===== src/rtl/maxnet_if.sv =====
// Host/engine-facing signal bundle of the maxnet driver.
// The slave modport is the driver; master is whatever drives host requests and the engine.
interface maxnet_if #(
    parameter int unsigned RESULT_W = 32
);
    logic                req_valid;
    logic                req_ready;
    logic                mn_start;
    logic                mn_done;
    logic [RESULT_W-1:0] mn_result;
    logic                res_valid;
    logic                res_ready;
    logic [RESULT_W-1:0] res_data;
    logic                res_timeout;
    logic                busy;
    logic [7:0]          job_count;

    modport master (
        output req_valid,
        input  req_ready,
        input  mn_start,
        output mn_done,
        output mn_result,
        input  res_valid,
        output res_ready,
        input  res_data,
        input  res_timeout,
        input  busy,
        input  job_count
    );

    modport slave (
        input  req_valid,
        output req_ready,
        output mn_start,
        input  mn_done,
        input  mn_result,
        output res_valid,
        input  res_ready,
        output res_data,
        output res_timeout,
        output busy,
        output job_count
    );
endinterface


===== src/rtl/maxnet_driver.sv =====
// Runs one maxnet engine job at a time with a completion timeout and queues
// each outcome (result or timeout marker) in a first-word fall-through FIFO.
module maxnet_driver #(
    parameter int unsigned RESULT_W = 32,
    parameter int unsigned TIMEOUT  = 255,
    parameter int unsigned DEPTH    = 4
) (
    input logic     clk,
    input logic     rst,
    maxnet_if.slave bus
);
    localparam int unsigned PTR_W = $clog2(DEPTH);
    localparam int unsigned CNT_W = PTR_W + 1;

    typedef enum logic [1:0] {StIdle, StStart, StWait, StStore} state_t;

    state_t              state_q;
    logic [15:0]         wait_q;
    logic                mn_start_q;
    logic                busy_q;
    logic [RESULT_W-1:0] cap_data_q;
    logic                cap_to_q;
    logic [7:0]          job_count_q;

    logic [RESULT_W:0]   mem_q [DEPTH];
    logic [PTR_W-1:0]    wptr_q;
    logic [PTR_W-1:0]    rptr_q;
    logic [CNT_W-1:0]    count_q;

    logic              push;
    logic              pop;
    logic              req_ready;
    logic              res_valid;
    logic [RESULT_W:0] head;

    assign push      = (state_q == StStore);
    assign res_valid = (count_q != '0);
    assign pop       = res_valid & bus.res_ready;
    assign req_ready = (state_q == StIdle) && (count_q < CNT_W'(DEPTH));
    assign head      = mem_q[rptr_q];

    assign bus.req_ready   = req_ready;
    assign bus.mn_start    = mn_start_q;
    assign bus.busy        = busy_q;
    assign bus.job_count   = job_count_q;
    assign bus.res_valid   = res_valid;
    // Head is gated so an empty FIFO reads as zero without resetting the storage.
    assign bus.res_data    = res_valid ? head[RESULT_W-1:0] : '0;
    assign bus.res_timeout = res_valid & head[RESULT_W];

    always_ff @(posedge clk or posedge rst) begin
        if (rst) begin
            state_q     <= StIdle;
            wait_q      <= '0;
            mn_start_q  <= 1'b0;
            busy_q      <= 1'b0;
            cap_data_q  <= '0;
            cap_to_q    <= 1'b0;
            job_count_q <= '0;
        end else begin
            mn_start_q <= 1'b0;
            case (state_q)
                StIdle: begin
                    if (bus.req_valid && req_ready) begin
                        state_q    <= StStart;
                        mn_start_q <= 1'b1;
                        busy_q     <= 1'b1;
                    end
                end
                StStart: begin
                    state_q <= StWait;
                    wait_q  <= '0;
                end
                StWait: begin
                    // Completion takes priority over a timeout in the same cycle.
                    if (bus.mn_done) begin
                        cap_data_q <= bus.mn_result;
                        cap_to_q   <= 1'b0;
                        state_q    <= StStore;
                    end else if (wait_q == 16'(TIMEOUT - 1)) begin
                        cap_data_q <= '0;
                        cap_to_q   <= 1'b1;
                        state_q    <= StStore;
                    end else begin
                        wait_q <= wait_q + 16'd1;
                    end
                end
                StStore: begin
                    job_count_q <= job_count_q + 8'd1;
                    busy_q      <= 1'b0;
                    state_q     <= StIdle;
                end
                default: state_q <= StIdle;
            endcase
        end
    end

    always_ff @(posedge clk or posedge rst) begin
        if (rst) begin
            wptr_q  <= '0;
            rptr_q  <= '0;
            count_q <= '0;
        end else begin
            if (push) wptr_q <= wptr_q + PTR_W'(1);
            if (pop)  rptr_q <= rptr_q + PTR_W'(1);
            count_q <= count_q + CNT_W'(push) - CNT_W'(pop);
        end
    end

    always_ff @(posedge clk) begin
        if (push) mem_q[wptr_q] <= {cap_to_q, cap_data_q};
    end
endmodule


===== src/flat_wrapper.sv =====
// flat-port wrapper written by rule: the top's interface ports become plain ports
module maxnet_driver_flat 
#(
    parameter int unsigned RESULT_W = 32,
    parameter int unsigned TIMEOUT  = 255,
    parameter int unsigned DEPTH    = 4
)
  (clk, rst, bus_req_valid, bus_req_ready, bus_mn_start, bus_mn_done, bus_mn_result, bus_res_valid, bus_res_ready, bus_res_data, bus_res_timeout, bus_busy, bus_job_count);
  maxnet_if #(.RESULT_W(RESULT_W)) bus_i ();
  input logic clk;
  input logic rst;
  input wire logic [$bits(bus_i.req_valid)-1:0] bus_req_valid;
  output wire logic [$bits(bus_i.req_ready)-1:0] bus_req_ready;
  output wire logic [$bits(bus_i.mn_start)-1:0] bus_mn_start;
  input wire logic [$bits(bus_i.mn_done)-1:0] bus_mn_done;
  input wire logic [$bits(bus_i.mn_result)-1:0] bus_mn_result;
  output wire logic [$bits(bus_i.res_valid)-1:0] bus_res_valid;
  input wire logic [$bits(bus_i.res_ready)-1:0] bus_res_ready;
  output wire logic [$bits(bus_i.res_data)-1:0] bus_res_data;
  output wire logic [$bits(bus_i.res_timeout)-1:0] bus_res_timeout;
  output wire logic [$bits(bus_i.busy)-1:0] bus_busy;
  output wire logic [$bits(bus_i.job_count)-1:0] bus_job_count;
  assign bus_i.req_valid = bus_req_valid;
  assign bus_req_ready = bus_i.req_ready;
  assign bus_mn_start = bus_i.mn_start;
  assign bus_i.mn_done = bus_mn_done;
  assign bus_i.mn_result = bus_mn_result;
  assign bus_res_valid = bus_i.res_valid;
  assign bus_i.res_ready = bus_res_ready;
  assign bus_res_data = bus_i.res_data;
  assign bus_res_timeout = bus_i.res_timeout;
  assign bus_busy = bus_i.busy;
  assign bus_job_count = bus_i.job_count;
  maxnet_driver #(.RESULT_W(RESULT_W), .TIMEOUT(TIMEOUT), .DEPTH(DEPTH)) u_core (.clk(clk), .rst(rst), .bus(bus_i));
endmodule

===== config.mk =====
export PLATFORM = asap7
export DESIGN_NAME = maxnet_driver_flat
export DESIGN_NICKNAME = d
export VERILOG_FILES = /design/src/rtl/maxnet_if.sv /design/src/rtl/maxnet_driver.sv /design/src/flat_wrapper.sv
export SDC_FILE = /design/constraint.sdc
export NUM_CORES = 1
export LEC_CHECK = 0
export BUFFER_PORTS_ARGS = -buffer_cell BUFx2_ASAP7_75t_R
export CELL_PAD_IN_SITES_DETAIL_PLACEMENT = 0
export CELL_PAD_IN_SITES_GLOBAL_PLACEMENT = 1
export CORE_UTILIZATION = 30
export CORNER = BC
export CTS_BUF_LIST = BUFx4_ASAP7_75t_R BUFx8_ASAP7_75t_R BUFx16f_ASAP7_75t_R
export DETAILED_ROUTE_END_ITERATION = 8
export GPL_TIMING_DRIVEN = 0
export PLACE_DENSITY = 0.58
export SYNTH_ARGS = -nofsm -noshare
export SYNTH_HDL_FRONTEND = slang
export SYNTH_SLANG_ARGS = --single-unit

===== constraint.sdc =====
# times in ps, capacitances in fF
create_clock -name clk -period 350 [get_ports clk]
set_input_delay 35 -clock clk [delete_from_list [all_inputs] [get_ports clk]]
set_output_delay 35 -clock clk [all_outputs]
set_load 2 [all_outputs]

===== asap7_excerpts/config.mk =====
# From asap7/config.mk (excerpt)
# A value set with ?= is a default, which the design's own settings replace.
export DONT_USE_CELLS          = *x1p*_ASAP7* *xp*_ASAP7*
export DONT_USE_CELLS          += SDF* ICG*
export PLACE_DENSITY ?= 0.60
export MIN_ROUTING_LAYER       ?= M2
export MIN_CLK_ROUTING_LAYER   ?= M4
export MAX_ROUTING_LAYER       ?= M7

===== asap7_excerpts/tech.lef =====
# From asap7/lef/asap7_tech_1x_201209.lef (excerpt)
LAYER M2
  TYPE ROUTING ;
  DIRECTION HORIZONTAL ;
  WIDTH 0.018 ;
  PITCH 0.045 0.036 ;
END M2
LAYER M3
  TYPE ROUTING ;
  DIRECTION VERTICAL ;
  PITCH 0.036 ;
  WIDTH 0.018 ;
END M3
LAYER M4
  TYPE ROUTING ;
  DIRECTION HORIZONTAL ;
  PITCH 0.048 ;
  WIDTH 0.024 ;
END M4
LAYER M5
  TYPE ROUTING ;
  DIRECTION VERTICAL ;
  PITCH 0.048 ;
  WIDTH 0.024 ;
END M5
LAYER M6
  TYPE ROUTING ;
  DIRECTION HORIZONTAL ;
  PITCH 0.064 ;
  WIDTH 0.032 ;
END M6
LAYER M7
  TYPE ROUTING ;
  DIRECTION VERTICAL ;
  PITCH 0.064 ;
  WIDTH 0.032 ;
  TYPE ROUTING ;
  DIRECTION VERTICAL ;
END M7
# From asap7/lef/asap7sc7p5t_28_R_1x_220121a.lef (excerpt)
SITE asap7sc7p5t
  CLASS CORE ;
  SIZE 0.054 BY 0.270 ;
END asap7sc7p5t

===== asap7_excerpts/setRC.tcl =====
# From asap7/setRC.tcl (excerpt)
# kohm/um and fF/um, for estimates until the routed wires are extracted.
set_layer_rc -layer M2 -resistance 4.62311E-02 -capacitance 1.84542E-01
set_layer_rc -layer M3 -resistance 3.63251E-02 -capacitance 1.53955E-01
set_layer_rc -layer M4 -resistance 2.03083E-02 -capacitance 1.89434E-01
set_layer_rc -layer M5 -resistance 1.93005E-02 -capacitance 1.71593E-01
set_layer_rc -layer M6 -resistance 1.18619E-02 -capacitance 1.76146E-01
set_layer_rc -layer M7 -resistance 1.25311E-02 -capacitance 1.47030E-01
set_wire_rc -signal -resistance 3.23151E-02 -capacitance 1.73323E-01
set_wire_rc -clock -resistance 5.13971E-02 -capacitance 1.44549E-01

===== asap7_excerpts/cells.lib =====
/* An excerpt, not the whole library; the values are those that the flow read. It holds, for a
   selection of cell families, the type with the most instances after synthesis of run 1. Some cells
   of the worst setup path after layout of run 1 are included. Some of that path's arcs have their
   delay table, in full. Units and nominal conditions, the same in each file, are given once. Other
   cells, attributes and tables are omitted. */
/* asap7/lib/NLDM/asap7sc7p5t_INVBUF_RVT_FF_nldm_220122.lib.gz */
library (asap7sc7p5t_INVBUF_RVT_FF_nldm_211120) {
  delay_model : table_lookup;
  capacitive_load_unit (1,ff);
  leakage_power_unit : "1pW";
  time_unit : "1ps";
  voltage_unit : "1V";
  nom_temperature : 0;
  nom_voltage : 0.77;
  operating_conditions (PVT_0P77V_0C) {
    process : 1;
    temperature : 0;
    voltage : 0.77;
  }
  lu_table_template (delay_template_7x7_x1) {
    variable_1 : input_net_transition;
    variable_2 : total_output_net_capacitance;
  }
  cell (BUFx2_ASAP7_75t_R) {
    area : 0.0729;
    leakage_power () {
      value : 86.9786;
    }
    pin (Y) {
      direction : output;
      function : "A";
      max_capacitance : 92.16;
      timing () {
        related_pin : "A";
        timing_sense : positive_unate;
        timing_type : combinational;
        cell_fall (delay_template_7x7_x1) {
          index_1 ("5, 10, 20, 40, 80, 160, 320");
          index_2 ("1.44, 2.88, 5.76, 11.52, 23.04, 46.08, 92.16");
          values ( \
            "13.3951, 15.6055, 19.421, 26.363, 39.8217, 66.6058, 120.096", \
            "15.033, 17.2451, 21.0313, 27.9712, 41.4448, 68.2199, 121.71", \
            "18.1586, 20.3794, 24.1683, 31.066, 44.5322, 71.325, 124.821", \
            "22.9131, 25.2633, 29.1814, 36.1697, 49.6531, 76.4239, 129.922", \
            "29.5341, 32.0679, 36.0939, 43.2757, 56.7233, 83.4518, 136.725", \
            "38.7051, 41.5085, 45.8997, 53.2235, 66.7106, 93.3994, 146.873", \
            "51.8613, 55.0698, 59.9474, 67.7138, 81.4166, 108.192, 161.789" \
          );
        }
      }
    }
    pin (A) {
      direction : input;
      capacitance : 0.577042;
    }
  }
  cell (INVx1_ASAP7_75t_R) {
    area : 0.04374;
    leakage_power () {
      value : 32.6162;
    }
    pin (Y) {
      direction : output;
      function : "!A";
      max_capacitance : 46.08;
    }
    pin (A) {
      direction : input;
      capacitance : 0.683716;
    }
  }
}
/* asap7/lib/NLDM/asap7sc7p5t_OA_RVT_FF_nldm_211120.lib.gz */
library (asap7sc7p5t_OA_RVT_FF_nldm_211120) {
  lu_table_template (delay_template_7x7_x1) {
    variable_1 : input_net_transition;
    variable_2 : total_output_net_capacitance;
  }
  cell (OA21x2_ASAP7_75t_R) {
    area : 0.10206;
    leakage_power () {
      value : 118.393;
    }
    pin (Y) {
      direction : output;
      function : "(A1 * B) + (A2 * B)";
      max_capacitance : 92.16;
      timing () {
        related_pin : "A1";
        timing_sense : positive_unate;
        timing_type : combinational;
        cell_fall (delay_template_7x7_x1) {
          index_1 ("5, 10, 20, 40, 80, 160, 320");
          index_2 ("1.44, 2.88, 5.76, 11.52, 23.04, 46.08, 92.16");
          values ( \
            "16.9888, 19.4744, 23.5925, 30.8285, 44.4644, 71.2803, 124.764", \
            "18.0556, 20.5361, 24.6566, 31.9028, 45.534, 72.3642, 125.871", \
            "20.2547, 22.7275, 26.8179, 34.0033, 47.6281, 74.5127, 127.923", \
            "23.7309, 26.284, 30.5035, 37.8566, 51.5199, 78.3427, 131.831", \
            "29.0106, 31.7012, 36.047, 43.5237, 57.2979, 84.1206, 137.581", \
            "36.7434, 39.6477, 44.2654, 51.9074, 65.7758, 92.7177, 146.326", \
            "48.0763, 51.3305, 56.2412, 64.256, 78.4745, 105.434, 158.912" \
          );
        }
      }
    }
    pin (A1) {
      direction : input;
      capacitance : 0.618357;
    }
    pin (A2) {
      direction : input;
      capacitance : 0.64849;
    }
    pin (B) {
      direction : input;
      capacitance : 0.636321;
    }
  }
}
/* asap7/lib/NLDM/asap7sc7p5t_SIMPLE_RVT_FF_nldm_211120.lib.gz */
library (asap7sc7p5t_SIMPLE_RVT_FF_nldm_250407) {
  cell (NAND2x1_ASAP7_75t_R) {
    area : 0.08748;
    cell_leakage_power : 73.0228;
    leakage_power () {
      value : 73.0228;
    }
    pin (Y) {
      direction : output;
      function : "(!A) + (!B)";
      max_capacitance : 46.08;
    }
    pin (A) {
      direction : input;
      capacitance : 1.07898;
    }
    pin (B) {
      direction : input;
      capacitance : 1.08055;
    }
  }
}
/* asap7/lib/NLDM/asap7sc7p5t_SEQ_RVT_FF_nldm_220123.lib */
library (asap7sc7p5t_SEQ_RVT_FF_nldm_220123) {
  cell (DFFHQNx1_ASAP7_75t_R) {
    area : 0.2916;
    leakage_power () {
      value : 150.698;
    }
    pin (QN) {
      direction : output;
      function : "IQN";
      max_capacitance : 46.08;
    }
    pin (CLK) {
      direction : input;
      capacitance : 0.52201;
    }
    pin (D) {
      direction : input;
      capacitance : 0.62135;
    }
    ff (IQN,IQNN) {
      clocked_on : "CLK";
      next_state : "!D";
    }
  }
}

# Cells and area after synthesis of run 1, for the excerpt's cell types

Cells by type:

| library cell     | number | area (sq um) |
|---|---|---|
| NAND2x1          | 172    | 15.047 |
| OA21x2           | 165    | 16.840 |
| DFFHQNx1         | 132    | 38.491 |
| INVx1            | 126    | 5.511 |
| BUFx2            | 54     | 3.937 |
| other types (32) | 326    | 54.398 |
| total            | 975    | 134.223 |

# Slew, load and delay along the final worst setup path of run 1

Loads are pin plus wire capacitance. Wire resistance can move a delay away from a plain table lookup.

Path type: reg2out
Launch clock arrival: 80.8 ps

Arc by arc:

| library cell | arc       | edges        | wire delay to the input (ps) | input transition (ps) | load (fF) | cell delay (ps) |
|---|---|---|---|---|---|---|
| DFFASRHQNx1  | CLK -> QN | rise -> rise | 0.0                          | 13.9                  | 0.61      | 39.0 |
| BUFx2        | A -> Y    | rise -> rise | 0.0                          | 12.3                  | 4.64      | 19.6 |
| BUFx2        | A -> Y    | rise -> rise | 0.3                          | 17.4                  | 10.37     | 28.4 |
| BUFx2        | A -> Y    | rise -> rise | 0.3                          | 35.5                  | 13.65     | 35.9 |
| NAND2x1      | A -> Y    | rise -> fall | 3.4                          | 47.3                  | 0.74      | 9.2 |
| OA211x2      | B -> Y    | fall -> fall | 0.1                          | 10.9                  | 1.15      | 26.8 |
| OA21x2       | A1 -> Y   | fall -> fall | 0.2                          | 10.4                  | 1.17      | 17.6 |
| BUFx2        | A -> Y    | fall -> fall | 0.2                          | 7.4                   | 2.39      | 15.5 |

Arrival: 277.6 ps
Required time: 315.0 ps
Slack: 37.4 ps

==> results of run 1 <==
state kept, by name (all words and copies together), names as in the netlist:
name / count
u_core.mem_q: 132
u_core.cap_data_q: 32
u_core.wait_q: 16
u_core.bus.job_count: 8
u_core.count_q: 3
u_core.rptr_q: 2
u_core.state_q: 2
u_core.wptr_q: 2
u_core.bus.busy: 1
u_core.bus.mn_start: 1
u_core.cap_to_q: 1
power breakdown:
| group | switching, W | internal, W |
|---|---|---|
| Combinational | 0.00110 | 0.00125 |
| Sequential | 0.000249 | 0.00151 |
| Clock | 0.000366 | 0.000515 |
| Total | 0.00171 | 0.00327 |
logic make-up after synthesis:
family | Yosys count | synth area share (%)
adder cells (fa/ha/maj) | 1 | 0.152
other | 1 | 0.0326
AND/OR/NAND/NOR | 267 | 17.8
flip-flops | 200 | 47.9
buffers and inverters | 197 | 8.39
XOR/XNOR | 15 | 1.79
AO/OA/AOI/OAI | 294 | 23.9
metal layers:
layer	vias up	part of all wire (%)
M7	-	0
M6	0	0
M5	0	2.2
M4	71	4.5
M3	350	50
M2	5589	43
M1	3755	-
worst paths after layout:
path | endpoint | slack (ps) | depth (start not counted)
worst min-delay path | u_core.cap_data_q[24]$_DFFE_PP0P_ | 3 | 5
worst max-delay path | bus_res_data[25] | 37 | 7
worst min register to register | u_core.mem_q[0][32]$_DFFE_PP_ | 37 | 1
min in group asynchronous | u_core.cap_data_q[30]$_DFFE_PP0P_ | 11 | 5
worst max register to register | u_core.count_q[2]$_DFF_PP0_ | 107 | 8
max in group asynchronous | u_core.cap_data_q[8]$_DFFE_PP0P_ | 258 | 6
per-stage QoR:
stage	cells	total power [W]	setup WS [ps]
4_1_cts	1428	0.00503	32.6
6_report	1429	0.00499	37.4
3_5_place_dp	1279	0.00404	109
2_1_floorplan	1042	0.00357	127
3_3_place_gp	1278	0.00404	109
5_1_grt	1429	0.00517	24.5
placed cells by master, fill, tap and decap left out, types with 2 or more instances in the layout:
master       instances
AOI211x1             2
NOR2x1              11
OA21x2             165
INVx2                5
DFFHQNx1           132
BUFx2              252
OR2x2                3
BUFx3               11
AOI21x1              5
AO21x1              10
BUFx16f             17
AO221x2              2
OR4x1                5
OA211x2             67
BUFx8                4
DFFASRHQNx1         68
INVx6                2
AND2x2              12
INVx1              125
INVx3                3
OAI21x1              7
OR5x1                2
BUFx6f               5
XNOR2x2             13
NAND2x1            172
OR3x1               43
TIEHIx1             68
AO32x1              32
AND3x1              13
XOR2x2               2
tightest hold or removal path: stages:
cell,delay [ps]
BUFx2,10
BUFx2,12
BUFx2,12
AO32x1,16
BUFx2,13
final cells by class:
type                            count  area (um2)
Fill cell                        2221         281
Sequential cell                   200        64.3
Multi-Input combinational cell    577        58.7
Timing Repair Buffer              199        14.8
Clock buffer                       21        5.93
Buffer                             71        5.74
Inverter                          126        5.53
Tap cell                          156        4.55
Tie cell                           68        2.97
Clock inverter                     11       0.875
==> impl_results.md, run 1 <==
- Global Route M2 Usage: 18.2%
- Peak supply drop: 7670 uV
- CTS root buf: BUFx4
- HP Class: in2reg
- Cell taking the most area after synthesis: DFFHQNx1
- Max-Cap Viols: 0
- Die Ht: 23.2 um
- Slew HR: 61.5%
- Final net count: 1298
- Most Frequent Cell on Critical Path: BUFx2
- Final setup vio count: 0
- Synth area leaders: DFFHQNx1 29%, DFFASRHQNx1 19%, OA21x2 13%, NAND2x1 11%, OA211x2 5.8%
- Synthesis-to-layout area growth: 21.6%
- CP cell instances: BUFx2 > BUFx2 > BUFx2 > NAND2x1 > OA211x2 > OA21x2 > BUFx2
- Detail Route Antenna Nets: 0
- Final Util: 36.7%
- M3 wire len: 1680 um
- Final Skew: 7.00 ps
- Clock buffer depth: 2
- Largest stage delay, worst path: 39 ps
- Most Crowded Layer GR: M2
- Buf+Inv Stages, Crit Path: 4
- I/O pin count: 82
- Post-Route WL: 3360 um
- RSZ-0062 raised after global routing: no
- WHS: 3.02 ps
- Synth cell types: 37
- # diodes: 0
- Top FF cell, synth: DFFHQNx1
- First drt pass iteration count: 3
- Total gr overflow: 0
- Yosys warns: 1
- DRC Markers: 0
- Cell Area, Synth: 134 um2
- Fmax: 3200 MHz
- Fin crit period: 313 ps
- Die footprint: 536 um2
- Post-CTS sizing: 0
- First-pass GRT wire length: 5010 um
- Synthesized area per cell: 0.138 um2
- Crit. End Element: primary output
- M3 GRT Util: 15.8%
- Detailed-routed wire length on M4: 152 um
- Setup Crit Path Kind: reg2out
- Crit path DAT: 278 ps
- Worst path slowest cell: DFFASRHQNx1
- Vias in the first global route: 8918
- Flops & latches, synth: 200
- Top cells by count, synth: 172 x NAND2x1, 165 x OA21x2, 132 x DFFHQNx1, 126 x INVx1, 68 x DFFASRHQNx1
- Startpoint Class: register
- CTS Buf Count: 17
- CTS tree: built
- Worst-margin pin slew: 123 ps
- R2r startpoint: u_core.count_q[1]$_DFF_PP0_
- GP Congestion: 0.554
- Design area: 163 um2
- Clock Sinks: 200
- Share of cells above drive strength 1: 44.9%
- Static leakage: 91.5 nW
- Top Family by Delay on Critical Path: buffers and inverters
- Final hold vios: 0
- DRT M2 WL: 1450 um
- Core area: 445 um2
- Via density per instance: 6.83
- DR WL/cell: 2.35 um
- All-layer global routing usage: 7.66%
- Cell Pwr Density: 30500 nW/um2
- Initial core utilization: 30.2%
- # port buffers: 80
- Placed inst area: 148 um2
- Seq/Total Area, Yosys: 47.9%
- Critical path origin: u_core.rptr_q[1]$_DFFE_PP0P_
- Vias: 9765
- Maximum level of the CTS H-tree: 4
- Rows: 78
- Largest net degree at the start of global routing: 40
- Top cell type's share of synthesized area: 28.7%
- M4 GRT Util: 1.41%
- Dpl hpwl: 2270 um
- Final Slew Violations: 0
- Most numerous cell in the Yosys netlist: NAND2x1
- Die width: 23.2 um
- Tcrit/Tclk final: 89.3%
- Hold_buf cts: 117
- Post-synth ARST share: 34.0%
- Iteration-0 DRC Markers: 202
- CTS clk-pin slew, worst paths: 14 ps
- Crit Path Max Fanout: 10
- Clock Latency Late Sink: 82 ps
- Setup TNS: 0 ps
- Data required time of the worst path: 315 ps
- Syn Inst Count: 975
- Status: finished, final reports clean
- Post-CTS setup buffer count: 0
- Hold path start: bus_mn_result[24]
(Power assumes the default switching activity.)
==> run 2, diff against run 1 <==
--- a/config.mk
+++ b/config.mk
@@ -14,6 +14,7 @@
 export DETAILED_ROUTE_END_ITERATION = 8
 export GPL_TIMING_DRIVEN = 0
 export PLACE_DENSITY = 0.58
+export RECOVER_POWER = 50
 export SYNTH_ARGS = -nofsm -noshare
 export SYNTH_HDL_FRONTEND = slang
 export SYNTH_SLANG_ARGS = --single-unit
==> constraint.sdc (replaced) <==
# times in ps, capacitances in fF
create_clock -name clk -period 350 [get_ports clk]
set_input_delay 70 -clock clk [delete_from_list [all_inputs] [get_ports clk]]
set_output_delay 70 -clock clk [all_outputs]
set_load 2 [all_outputs]
==> run 2 against run 1 <==
Net effect:
- power is 2.1% lower
- non-clock buffer count is 92 lower
- core utilization is 1.6 points lower
- die area stayed put
- cell count is 6.4% lower
- first-iteration DRC count is 6.9% lower
- count of clock-buffer cells in the layout stayed put
- sequential power hardly changed
- register-to-register slack hardly changed
- largest cell class unchanged
- combinational power is 4% lower
- critical path depth is 1 lower
==> impl_results.md, run 2 (synthesis gave the netlist of run 1 again) <==
- Leading cell type in the layout, fill and taps excluded: NAND2x1
- M3 GRT Util: 15.0%
- RSZ-0062 raised after global routing: no
- Initial core utilization: 30.2%
- Static leakage: 86.6 nW
- Vias in the first global route: 8378
- Data required time of the worst path: 280 ps
- Global Route M2 Usage: 18.1%
- Final net count: 1206
- All-layer global routing usage: 7.49%
- Fillcell total: 2166
- Max reg flops: 132
- CTS Buf Count: 17
- Design area: 156 um2
- Top flop regs: u_core.mem_q (132), u_core.cap_data_q (32), u_core.wait_q (16)
- Setup Crit Path Kind: reg2out
- Top Family by Delay on Critical Path: buffers and inverters
- Total gr overflow: 0
- Worst-margin pin slew: 215 ps
- Iteration-0 DRC Markers: 188
- Maximum level of the CTS H-tree: 4
- Die width: 23.2 um
- Worst path slowest cell: DFFASRHQNx1
- Post-Route WL: 3290 um
- Crit path DAT: 265 ps
- Most Crowded Layer GR: M2
- Final Slew Violations: 0
- Crit Path Max Fanout: 16
- Fin crit period: 335 ps
- Max-Cap Viols: 0
- Dpl hpwl: 2270 um
- CTS clk-pin slew, worst paths: 14 ps
- First drt pass iteration count: 3
- Most Frequent Cell on Critical Path: BUFx2
- Share of cells above drive strength 1: 40.5%
- GP Congestion: 0.554
- Power Total: 0.00488 W
- Die Ht: 23.2 um
- Final setup vio count: 0
- Rows: 78
- CP cell instances: BUFx2 > BUFx2 > NAND2x1 > OA211x2 > OA21x2 > BUFx2
- Startpoint Class: register
- Die footprint: 536 um2
- Placed inst area: 148 um2
- Clock buffer depth: 2
- Top reg by flops: u_core.mem_q
- # diodes: 0
- I/O pin count: 82
- Slew HR: 32.9%
- Clock Sinks: 200
- HP Class: in2reg
- CTS root buf: BUFx4
- Largest net degree at the start of global routing: 40
- First-pass GRT wire length: 4860 um
- Core area: 445 um2
- Via density per instance: 6.98
- Largest stage delay, worst path: 39 ps
- Crit. End Element: primary output
- Tcrit/Tclk final: 95.8%
- M4 GRT Util: 1.58%
- Final hold vios: 0
- Status: finished, final reports clean
- Clock Latency Late Sink: 81 ps
- WHS: 4.55 ps
- Most frequent cells in the layout: 172 x NAND2x1, 165 x OA21x2, 163 x BUFx2, 132 x DFFHQNx1, 126 x INVx1
- Buf+Inv Stages, Crit Path: 3
- Final Skew: 6.08 ps
- Cell Pwr Density: 31300 nW/um2
- Synthesis-to-layout area growth: 16.2%
- DRC Markers: 0
- Detail Route Antenna Nets: 0
- Peak supply drop: 7640 uV
- Setup TNS: 0 ps
- DR WL/cell: 2.46 um
- CTS tree: built
- Vias: 9329
- # port buffers: 80
- Fmax: 2980 MHz
run 2: changes by cell type in the layout (fill, tap and decap cells not counted), sizes merged:
cell  before  now
BUF      291  199
run 2: report_power, final:
part	switching, W	internal (W)	total (W)
logic	0.00107	0.00117	0.00224
clock network	0.000366	0.000515	0.000881
registers	0.000247	0.00151	0.00176
run 2: path summary, 6_finish.rpt:
kind | slack [ps] | to | start | cells past startpoint
min | 5 | u_core.cap_data_q[28]$_DFFE_PP0P_ | bus_mn_result[28] | 2
max in group asynchronous | 173 | u_core.cap_data_q[8]$_DFFE_PP0P_ | rst | 3
max | 15 | bus_res_data[1] | u_core.rptr_q[1]$_DFFE_PP0P_ | 6
max reg2reg | 107 | u_core.count_q[2]$_DFF_PP0_ | u_core.count_q[1]$_DFF_PP0_ | 8
min in group asynchronous | 40 | u_core.cap_data_q[25]$_DFFE_PP0P_ | rst | 2
min reg2reg | 37 | u_core.mem_q[0][32]$_DFFE_PP_ | u_core.mem_q[0][32]$_DFFE_PP_ | 1
run 2: final cells by class:
| cell class | count | area (um2) | share of cell area, % |
|---|---|---|---|
| inverter | 126 | 5.51 | 3.53 |
| multi-input combinational | 577 | 58.5 | 37.5 |
| tie | 68 | 2.97 | 1.91 |
| clock inverter | 11 | 0.875 | 0.561 |
| tap | 156 | 4.55 | 2.92 |
| clock buffer | 21 | 5.93 | 3.80 |
| buffer | 70 | 5.45 | 3.50 |
| timing repair buffer | 108 | 7.92 | 5.08 |
| sequential | 200 | 64.3 | 41.2 |
run 2: stage by stage:
| step | util, % | instances | setup WS [ps] |
|---|---|---|---|
| 3_5_place_dp | 33.3 | 1279 | 89.1 |
| 4_1_cts | 35.0 | 1326 | 4.86 |
| 2_1_floorplan | - | 1042 | 119 |
| 6_report | 35.1 | 1337 | 14.8 |
| 3_3_place_gp | 33.2 | 1278 | 81.9 |
| 5_1_grt | 35.1 | 1337 | 1.50 |
run 2: routing by layer:
layer  vias up  wire length (um)
M2        5351              1460
M7           -                 0
M3         329              1610
M1        3571                 -
M4          78               147
M5           0                77
M6           0                 0
run 2: timing repair:
action / in CTS / in global routing
setup endpoints to repair: 3 / 17
hold buffers: 15 / 9
resized for setup: 1 / 1
endpoints found under the hold margin: 15 / 9
setup buffers: 0 / 3
